**src/rtl/oser_pkg.sv**
```systemverilog
// Shared types and helpers for the oser_gearbox_tx serializer.
package oser_pkg;

  typedef enum logic [0:0] {
    S_IDLE  = 1'b0,
    S_SHIFT = 1'b1
  } state_e;

  // Bit-counter width for a WIDTH-bit word; never below one bit.
  function automatic int unsigned cnt_width(input int unsigned width);
    return (width <= 32'd2) ? 32'd1 : 32'($clog2(width));
  endfunction

endpackage

```
**src/rtl/oser_hold_reg.sv**
```systemverilog
// One-entry holding register between the upstream handshake and the shifter.
module oser_hold_reg #(
  parameter int unsigned WIDTH = 4
) (
  input  logic             clk,
  input  logic             rst,
  input  logic [WIDTH-1:0] din,
  input  logic             push,
  input  logic             pop,
  output logic             ready,
  output logic [WIDTH-1:0] data
);

  // ready is the registered empty flag, so the upstream sees no comb path from valid.
  always_ff @(posedge clk or posedge rst) begin
    if (rst) begin
      ready <= 1'b1;
      data  <= '0;
    end else if (pop) begin
      ready <= 1'b1;
    end else if (push) begin
      ready <= 1'b0;
      data  <= din;
    end
  end

endmodule

```
**src/rtl/oser_gearbox_tx.sv**
```systemverilog
// Parallel-to-serial output gearbox: one WIDTH-bit word per WIDTH sclk cycles,
// gapless while words are queued, idle level plus underrun pulse otherwise.
module oser_gearbox_tx
  import oser_pkg::*;
#(
  parameter int unsigned WIDTH     = 4,
  parameter bit          MSB_FIRST = 1'b0,
  parameter logic        IDLE_VAL  = 1'b0
) (
  input  logic             sclk,
  input  logic             rst,
  input  logic [WIDTH-1:0] din,
  input  logic             dvalid,
  output logic             dready,
  output logic             dout,
  output logic             active,
  output logic             underrun
);

  localparam int unsigned CW = cnt_width(WIDTH);

  state_e           state;
  logic [WIDTH-1:0] shreg;
  logic [CW-1:0]    cnt;
  logic [WIDTH-1:0] hold_data;
  logic             hold_ready;
  logic             hold_full;
  logic             last_bit;
  logic             push;
  logic             pop;

  function automatic logic head(input logic [WIDTH-1:0] w);
    return MSB_FIRST ? w[WIDTH-1] : w[0];
  endfunction

  function automatic logic [WIDTH-1:0] advance(input logic [WIDTH-1:0] w);
    return MSB_FIRST ? (w << 1) : (w >> 1);
  endfunction

  assign hold_full = !hold_ready;
  assign dready    = hold_ready;
  assign push      = dvalid && hold_ready;
  assign last_bit  = (state == S_SHIFT) && (cnt == CW'(WIDTH - 1));
  assign pop       = hold_full && ((state == S_IDLE) || last_bit);

  oser_hold_reg #(.WIDTH(WIDTH)) u_hold (
    .clk   (sclk),
    .rst   (rst),
    .din   (din),
    .push  (push),
    .pop   (pop),
    .ready (hold_ready),
    .data  (hold_data)
  );

  // Shifter holds the bits not yet presented; dout always carries the current bit.
  always_ff @(posedge sclk or posedge rst) begin
    if (rst) begin
      state    <= S_IDLE;
      shreg    <= '0;
      cnt      <= '0;
      dout     <= IDLE_VAL;
      active   <= 1'b0;
      underrun <= 1'b0;
    end else begin
      underrun <= 1'b0;
      case (state)
        S_IDLE: begin
          if (hold_full) begin
            state  <= S_SHIFT;
            cnt    <= '0;
            dout   <= head(hold_data);
            shreg  <= advance(hold_data);
            active <= 1'b1;
          end
        end
        S_SHIFT: begin
          if (last_bit) begin
            cnt <= '0;
            if (hold_full) begin
              dout  <= head(hold_data);
              shreg <= advance(hold_data);
            end else begin
              state    <= S_IDLE;
              dout     <= IDLE_VAL;
              active   <= 1'b0;
              underrun <= 1'b1;
            end
          end else begin
            cnt   <= cnt + CW'(1);
            dout  <= head(shreg);
            shreg <= advance(shreg);
          end
        end
        default: state <= S_IDLE;
      endcase
    end
  end

endmodule
```
**config.mk**
```make
export PLATFORM = asap7
export DESIGN_NAME = oser_gearbox_tx
export DESIGN_NICKNAME = d
export VERILOG_FILES = /design/src/rtl/oser_pkg.sv /design/src/rtl/oser_hold_reg.sv /design/src/rtl/oser_gearbox_tx.sv
export SDC_FILE = /design/constraint.sdc
export NUM_CORES = 1
export LEC_CHECK = 0
export BUFFER_PORTS_ARGS = -buffer_cell BUFx2_ASAP7_75t_R
export CORE_UTILIZATION = 55
export CORNER = TC
export DETAILED_ROUTE_END_ITERATION = 10
export PLACE_DENSITY = 0.81
export SETUP_SLACK_MARGIN = 40.0
export SLEW_MARGIN = 40
export SYNTH_ARGS = -nofsm -noshare
export SYNTH_HDL_FRONTEND = slang
export SYNTH_HIERARCHICAL = 1
export SYNTH_MINIMUM_KEEP_SIZE = 0
export SYNTH_SLANG_ARGS = --single-unit
export TNS_END_PERCENT = 1
```
**constraint.sdc**
```tcl
# times in ps, capacitances in fF
create_clock -name sclk -period 268 [get_ports sclk]
set_clock_uncertainty 20 [all_clocks]
set_input_delay 26.8 -clock sclk [delete_from_list [all_inputs] [get_ports sclk]]
set_output_delay 26.8 -clock sclk [all_outputs]
set_load 1 [all_outputs]
```
==> reports/metrics.cfg, run 1 <==
[critical_path]
setup.worst_path.class = reg2reg
r2r-start = cnt[0]
ff2ff_setup_slack_ps = 48
crit_path_start_kind = flip-flop
cp.required_ps = 274
r2r_cells = 4
arrival_ps = 226
worstReg2RegEnd = u_hold/data[2]
path_max_fanout = 7
end_kind = flip-flop

[timing]
finalSetupTns_ps = 0
fmax_mhz = 4546
rsz0062_at_grt = no
tightestPinTransition_ps = 81.88
drv_slew = 0
hold_viol = 0
finalSetupViolCount = 0
fin_crit_sh = 0.8208
maxSlewHeadroom = 0.7441
period_needed_ps = 220.0

[synth]
synth_top_area_frac = 0.5207
syn_area_um2 = 10.92
yosys_warnings = 33
synthCells = 75
ys_seq_elements = 15
syn_area_per_cell_um2 = 0.1456
synth_cell_types = 20
yosys.area.top_type = DFFASRHQNx1
synthTopCellsByArea = DFFASRHQNx1, INVx1, OR3x1
synth_seq_area_share = 0.5207

[run]
cap_viol_max_count = 0

[cts]
clk_path_buf_depth = 2
clkSlewWorstSetupHoldPaths_ps = 26
clock_latency_ps = 42
cts_tree = done
clock-sinks = 15
numCtsBuffers = 3
ctsRootBufferMaster = BUFx2
htreeDepth = 1

[placed_design]
hpwl_um = 124.6
portBuffers = 10
gp_congestion = 0.4869
place_inst = 129

[pwr]
power_density_nw_per_um2 = 24060
ir_drop_v = 0.006639
leakage_nw = 8.117

[detailed_routing]
vias = 693
wl_um = 157
viasPerCell = 5.058
postRouteAntennaNets = 0
wl_per_cell_um = 1.146
drc = 0
firstDrtPassIters = 2
drtIter0Drc = 9

[hold_path]
min_path_type = in2async

[outcome]
status = completed

[floorplanning]
start_util = 0.5709
fp.dieH_um = 6.455
row_count = 16
io-pin-count = 11
dieArea_um2 = 41.67
fp.dieW_um = 6.455
core_um2 = 19.13

[cells_and_area]
syn_to_final_growth_pct = 24.97
layout.nets = 113
layout_common_cells = INVx1, BUFx2, DFFASRHQNx1, TIEHIx1, OR3x1
antenna_cells = 0
utilization = 0.7134
final_cells = 137
layout-drive-gt1-share = 0.3905

[grt]
grt_use_total = 0.05128
grt_pass1_wl_um = 270
first_global_vias = 658
grt_max_degree = 11
overflow = 0

metal layers:
| layer | wire (um) | part of all wire | global-route usage |
|---|---|---|---|
| M7 | 0 | 0 | 0 |
| M2 | 57 | 0.36 | 0.1092 |
| M4 | 17 | 0.11 | 0.01616 |
| M5 | 5 | 0.032 | 0.01967 |
| M3 | 76 | 0.48 | 0.1057 |
| M6 | 0 | 0 | 0 |
stage by stage:
stage / instance area [um2] / hold slack [ps] / worst slack [ps] / total power (W)
finish: 13.65 / 0.8525 / 48.02 / 0.0003283
global route: 13.65 / 1.230 / 42.00 / 0.0003419
CTS: 13.63 / 0.8878 / 47.25 / 0.0003296
detailed placement: 13.01 / 18.64 / 31.85 / 0.0002880
global placement: 13.01 / 18.02 / 34.73 / 0.0002850
floorplan: 11.49 / -3.084 / 47.45 / 0.0002695
power breakdown:
part,total [W],internal [W],switching [W]
sequential,0.000123,0.000108,0.0000144
combinational,0.000171,0.0000894,0.0000812
clock,0.0000348,0.0000152,0.0000196
total,0.000328,0.000213,0.000115
synth_stat cells:
| cell type | number |
|---|---|
| OA21x2 | 5 |
| OR3x1 | 8 |
| INVx3 | 1 |
| XNOR2x2 | 1 |
| DFFASRHQNx1 | 15 |
| TIEHIx1 | 2 |
| AO21x1 | 2 |
| AND3x1 | 2 |
| AO22x2 | 1 |
| OR4x1 | 1 |
| INVx2 | 1 |
| AND2x2 | 7 |
| NOR2x1 | 3 |
| BUFx3 | 1 |
| OAI21x1 | 2 |
| AO221x2 | 1 |
| NOR2x2 | 1 |
| OA31x2 | 3 |
| BUFx6f | 1 |
| INVx1 | 17 |
how the worst max path moves through the flow:
stage | from | to | slack [ps] | cells after the start
2_1_floorplan | cnt[0] | u_hold/data[0] | 47 | 4
3_3_place_gp | u_hold/ready | u_hold/data[2] | 35 | 5
3_5_place_dp | u_hold/ready | u_hold/data[2] | 32 | 5
4_1_cts | u_hold/ready | u_hold/data[2] | 47 | 5
5_1_grt | cnt[0] | u_hold/data[2] | 42 | 4
6_report | cnt[0] | u_hold/data[2] | 48 | 4
critical path, stage by stage (launching register included):
cell and delay, ps:
DFFASRHQNx1 71, NOR2x2 25, OA21x2 38, NOR2x1 22, OA21x2 26
area by class of cell:
cell class,instances,area (um2)
tap,32,0.9331
sequential,15,5.686
fill,108,5.482
inverter,19,0.9040
multi-input combinational,37,4.039
timing repair buffer,15,1.137
tie,15,0.6561
clock buffer,4,0.2916
timing repair:
item,CTS,global route
resized for setup,1,1
hold buffers,2,0
setup buffers,2,0
hold endpoints to repair,15,0
endpoints found under the setup margin,4,3
cell families after synthesis:
kind of cell           Yosys count  share of synthesized area
AO/OA/AOI/OAI                   14                     0.1722
other                            2                   0.008011
flip-flops                      15                     0.5207
AND/OR/NAND/NOR                 22                     0.1829
XOR/XNOR                         1                    0.01469
buffers and inverters           21                     0.1015
sequential cells by signal, summed over array words and instances, names as in the netlist:
| signal | flops |
|---|---|
| u_hold/data | 4 |
| active | 1 |
| cnt | 2 |
| state | 1 |
| dout | 1 |
| u_hold/ready | 1 |
| underrun | 1 |
| shreg | 4 |
No activity file was read; power rests on OpenSTA's default activity.
==> inputs of run 2 (changes only) <==
==> constraint.sdc (replaced) <==
# times in ps, capacitances in fF
create_clock -name sclk -period 206 [get_ports sclk]
set_clock_uncertainty 20 [all_clocks]
set_input_delay 20.6 -clock sclk [delete_from_list [all_inputs] [get_ports sclk]]
set_output_delay 20.6 -clock sclk [all_outputs]
set_load 1 [all_outputs]
==> run 2 against run 1 <==
Net effect: highest routed layer unchanged; wire length up 14%; sequential power up 30%; core utilization up 6.2 points; cell count up 8.0%; the run now ends with setup timing unresolved; critical path depth unchanged.
==> reports/metrics.cfg, run 2 (synthesis results as in run 1) <==
[outcome]
status = finished, violations left
violations = setup timing

[timing]
drv_slew = 0
finalSetupViolCount = 3
worst_slack_ps = -2.396
hold_viol = 0
period_needed_ps = 208.4
fin_crit_sh = 1.012
tightestPinTransition_ps = 82.68
rsz0062_at_grt = yes
maxSlewHeadroom = 0.7416
fmax_mhz = 4799
hold-worst-slack_ps = 1.867

[run]
cap_viol_max_count = 0

[pwr]
power_density_nw_per_um2 = 31910
switching_power_w = 0.0001625
switching_share = 0.3434
seq_power_share = 0.337
leakage_nw = 9.726
combPwrFrac = 0.564
p_int_w = 0.0003107
ir_drop_v = 0.009577
p_clk_frac = 0.099

[cells_and_area]
syn_to_final_growth_pct = 35.79
multiInputGateArea_um2 = 4.097
fin_area_um2 = 14.83
fillCellCount = 99
layout_common_cells = BUFx2, INVx1, DFFASRHQNx1, TIEHIx1, BUFx3
layout.nets = 124
antenna_cells = 0
reg_top3 = shreg (4), u_hold/data (4), cnt (2)
layout.cells.most_common = BUFx2
regArea_um2 = 5.686
layout-drive-gt1-share = 0.4655

[cts]
cts_tree = done
numCtsBuffers = 3
clock-sinks = 15
clkSlewWorstSetupHoldPaths_ps = 28
ctsRootBufferMaster = BUFx2
htreeDepth = 1
clock_latency_ps = 43
clk_path_buf_depth = 2

[floorplanning]
fp.dieH_um = 6.455
core_um2 = 19.13
io-pin-count = 11
dieArea_um2 = 41.67
fp.dieW_um = 6.455
row_count = 16
start_util = 0.5709

[critical_path]
path_max_fanout = 7
r2r_cells = 4
endpoint = u_hold/data[2]
r2r-start = cnt[0]
crit_path_start_kind = flip-flop
end_kind = flip-flop
setup.worst_path.class = reg2reg
crit_path_start = cnt[0]
ff2ff_setup_slack_ps = -2
cp.required_ps = 214
worstReg2RegEnd = u_hold/data[2]
arrival_ps = 216

[detailed_routing]
drc = 0
vias = 760
firstDrtPassIters = 2
postRouteAntennaNets = 0
wl_per_cell_um = 1.209
wl_um = 179
drtIter0Drc = 16
viasPerCell = 5.135

[grt]
first_global_vias = 763
grt_max_degree = 11
grt_use_total = 0.06113
grt_pass1_wl_um = 320
overflow = 0

[placed_design]
dpl_cell_area_um2 = 13.65
portBuffers = 10
gp_congestion = 0.4998
hpwl_um = 134.9

[hold_path]
min_path_type = in2reg

-- run 2: cell types whose count changed in the layout (fill, tap and decap cells not counted), sizes merged --
cell | before | now
BUF | 19 | 30
-- run 2: stage by stage --
step | worst slack [ps] | setup TNS (ps) | power, W | std cells | util
6_report | -2.396 | -4.182 | 0.0004732 | 148 | 0.7752
3_3_place_gp | 5.157 | 0 | 0.0004001 | 135 | 0.7134
5_1_grt | -7.781 | -27.50 | 0.0004890 | 148 | 0.7752
3_5_place_dp | 3.471 | 0 | 0.0004039 | 135 | 0.7134
4_1_cts | 0.5237 | 0 | 0.0004631 | 148 | 0.7683
2_1_floorplan | -10.30 | -46.90 | 0.0003529 | 88 | -
-- run 2: timing repair --
item,CTS,global route
setup buffers,2,0
resized for setup,2,6
endpoints found under the setup margin,19,19
hold buffers,7,0
endpoints found under the hold margin,18,0
pin swaps,0,2
-- run 2: worst min-delay path by stage --
stage,end,slack (ps),cells after the start,startpoint
after floorplan,u_hold/data[0],-9,1,rst
after global placement,u_hold/data[2],12,2,rst
after detailed placement,u_hold/data[2],12,2,rst
after CTS,u_hold/data[3],0.09,3,din[3]
after global routing,u_hold/data[3],1,3,din[3]
final,u_hold/data[3],2,3,din[3]
-- run 2: metal layers --
layer / vias to the layer above / track usage / routed length, um
M7: - / 0 / 0
M6: 0 / 0 / 0
M5: 0 / 0.02899 / 7
M4: 11 / 0.02121 / 11
M3: 31 / 0.1286 / 94
M2: 418 / 0.1201 / 65
M1: 300 / - / -
-- run 2: power by group through the flow --
stage | sequential (W) | combinational [W] | clock, W
finish | 0.000160 | 0.000267 | 0.0000467
global route | 0.000162 | 0.000279 | 0.0000486
CTS | 0.000160 | 0.000257 | 0.0000463
floorplan | 0.000163 | 0.000190 | 0
detailed placement | 0.000162 | 0.000242 | 0
global placement | 0.000161 | 0.000239 | 0
-- run 2: area by class of cell --
type / instances / share of cell area
timing repair buffer: 26 / 0.1524
inverter: 19 / 0.06096
clock buffer: 4 / 0.01967
sequential: 15 / 0.3835
tie: 15 / 0.04425
tap: 32 / 0.06293
multi-input combinational: 37 / 0.2763
-- run 2: critical path, cell delays in order (launching register included) --
cell	delay, ps
DFFASRHQNx1	74
NOR2x2	18
OA21x2	37
OR3x1	22
OA21x2	22
==> inputs of run 3 (changes only) <==
--- a/config.mk
+++ b/config.mk
@@ -6,10 +6,10 @@
 export NUM_CORES = 1
 export LEC_CHECK = 0
 export BUFFER_PORTS_ARGS = -buffer_cell BUFx2_ASAP7_75t_R
-export CORE_UTILIZATION = 55
+export CORE_UTILIZATION = 50
 export CORNER = TC
 export DETAILED_ROUTE_END_ITERATION = 10
-export PLACE_DENSITY = 0.81
+export PLACE_DENSITY = 0.78
 export SETUP_SLACK_MARGIN = 40.0
 export SLEW_MARGIN = 40
 export SYNTH_ARGS = -nofsm -noshare
==> constraint.sdc (replaced) <==
# times in ps, capacitances in fF
create_clock -name sclk -period 180 [get_ports sclk]
set_clock_uncertainty 20 [all_clocks]
set_input_delay 18 -clock sclk [delete_from_list [all_inputs] [get_ports sclk]]
set_output_delay 18 -clock sclk [all_outputs]
set_load 1 [all_outputs]
==> run 3 against run 2 <==
Net effect: the run still ends with setup timing unresolved; register-to-register slack lost 26 ps; count of clock-buffer cells in the layout is the same; power grew 19%; combinational power grew 15%; clock power grew 55%; die area grew 6.9%; critical path depth is the same; setup slack lost 26 ps; critical path type unchanged; largest cell class unchanged.
==> reports/metrics.cfg, run 3 (synthesis results as in run 1) <==
[grt]
grt_max_degree = 11
grtUsagem2 = 0.1330
first_global_vias = 726
overflow = 0
grt_pass1_wl_um = 331
use_m3 = 0.1212
grt_use_total = 0.06207
grtUsagem4 = 0.02041
top_usage_layer = M2

[cells_and_area]
syn_to_final_growth_pct = 37.92
reg_top3 = shreg (4), u_hold/data (4), cnt (2)
layout-drive-gt1-share = 0.4872
layout.nets = 125
fillCellCount = 117
layout_common_cells = BUFx2, DFFASRHQNx1, TIEHIx1
antenna_cells = 0
regArea_um2 = 5.686
final_cells = 151
multiInputGateArea_um2 = 4.155
layout.cells.most_common = BUFx2

[placed_design]
pre_cts_slack_ps = -23.53
hpwl_um = 138.4
portBuffers = 10
gp_congestion = 0.4922
place_inst = 139

[detailed_routing]
drc = 0
wl_per_cell_um = 1.252
vias = 762
viasPerCell = 5.046
firstDrtPassIters = 4
postRouteAntennaNets = 0
wl_um = 189
drtIter0Drc = 14

[critical_path]
slowest_stage = DFFASRHQNx1
critPathTopFamily = flip-flops
path_max_fanout = 7
path_common_cell = OA21x2
setup.worst_path.class = reg2reg
max_stage_delay_ps = 75
arrival_ps = 216
critPathBufInv = 0
end_kind = flip-flop
path_cells = NOR2x2 > OA21x2 > OR3x1 > OA21x2
crit_path_start_kind = flip-flop
ff2ff_setup_slack_ps = -29
cp.required_ps = 188

[cts]
clock-sinks = 15
clock_latency_ps = 43
ctsRootBufferMaster = BUFx2
numCtsBuffers = 3
clkSlewWorstSetupHoldPaths_ps = 27
clk_path_buf_depth = 2
cts_tree = done
htreeDepth = 1

[pwr]
ir_drop_v = 0.01193
power_density_nw_per_um2 = 37270
leakage_nw = 9.991

[timing]
hold_viol = 0
hold-worst-slack_ps = 1.604
fin_crit_sh = 1.160
finalSetupViolCount = 14
worst_slack_ps = -28.74
period_needed_ps = 208.7
tightestPinTransition_ps = 82.93
fmax_mhz = 4791
maxSlewHeadroom = 0.7409
drv_slew = 0
rsz0062_at_grt = yes

[floorplanning]
fp.dieW_um = 6.673
row_count = 17
dieArea_um2 = 44.53
core_um2 = 21.32
start_util = 0.5123
io-pin-count = 11
fp.dieH_um = 6.673

[hold_path]
min_path_type = in2reg

[run]
cap_viol_max_count = 0

[outcome]
status = finished, violations left
violations = setup timing

==> run 3: layer usage <==
layer,part of all wire,routed length (um)
M2,0.37,70
M3,0.50,95
M5,0.026,5
M6,0,0
M7,0,0
M4,0.090,17
==> run 3: worst paths after layout <==
kind	from	endpoint	depth (start not counted)
max in group asynchronous	rst	u_hold/ready	5
min	dvalid	u_hold/ready	4
max reg2reg	cnt[1]	u_hold/data[3]	4
max	cnt[1]	u_hold/data[3]	4
min in group asynchronous	rst	cnt[0]	4
min reg2reg	shreg[3]	shreg[3]	1
==> run 3: area by class of cell <==
type                       instances  area share
inverter                          19     0.06099
sequential                        15      0.3775
clock buffer                       4     0.02807
tie                               15     0.04356
timing repair buffer              27      0.1481
tap                               34     0.06583
multi-input combinational         37      0.2759
==> run 3: worst min-delay path, delay by kind of cell <==
family | cells | cell delay [ps]
buffers and inverters | 2 | 23
AO/OA/AOI/OAI | 1 | 22
AND/OR/NAND/NOR | 1 | 18
==> run 3: through the flow <==
stage	total power, W	utilization	area, um2	setup TNS, ps
2_1_floorplan	0.0004038	-	11.55	-290.9
3_3_place_gp	0.0004609	0.6484	13.82	-165.6
3_5_place_dp	0.0004671	0.6484	13.82	-201.6
4_1_cts	0.0005601	0.7066	15.06	-243.6
5_1_grt	0.0005799	0.7066	15.06	-330.8
6_report	0.0005613	0.7066	15.06	-267.8
==> run 3: power breakdown <==
group | internal, W | total (W) | switching, W
logic | 0.000168 | 0.000307 | 0.000139
registers | 0.000161 | 0.000182 | 0.0000202
clock network | 0.0000403 | 0.0000722 | 0.0000319
==> run 3: repair_timing <==
| item | in CTS | in global routing |
|---|---|---|
| endpoints found under the setup margin | 19 | 19 |
| resized for setup | 9 | 0 |
| cloned | 0 | 0 |
| endpoints found under the hold margin | 19 | 0 |
| hold buffers | 7 | 0 |
| pin swaps | 3 | 2 |
| setup buffers | 1 | 0 |
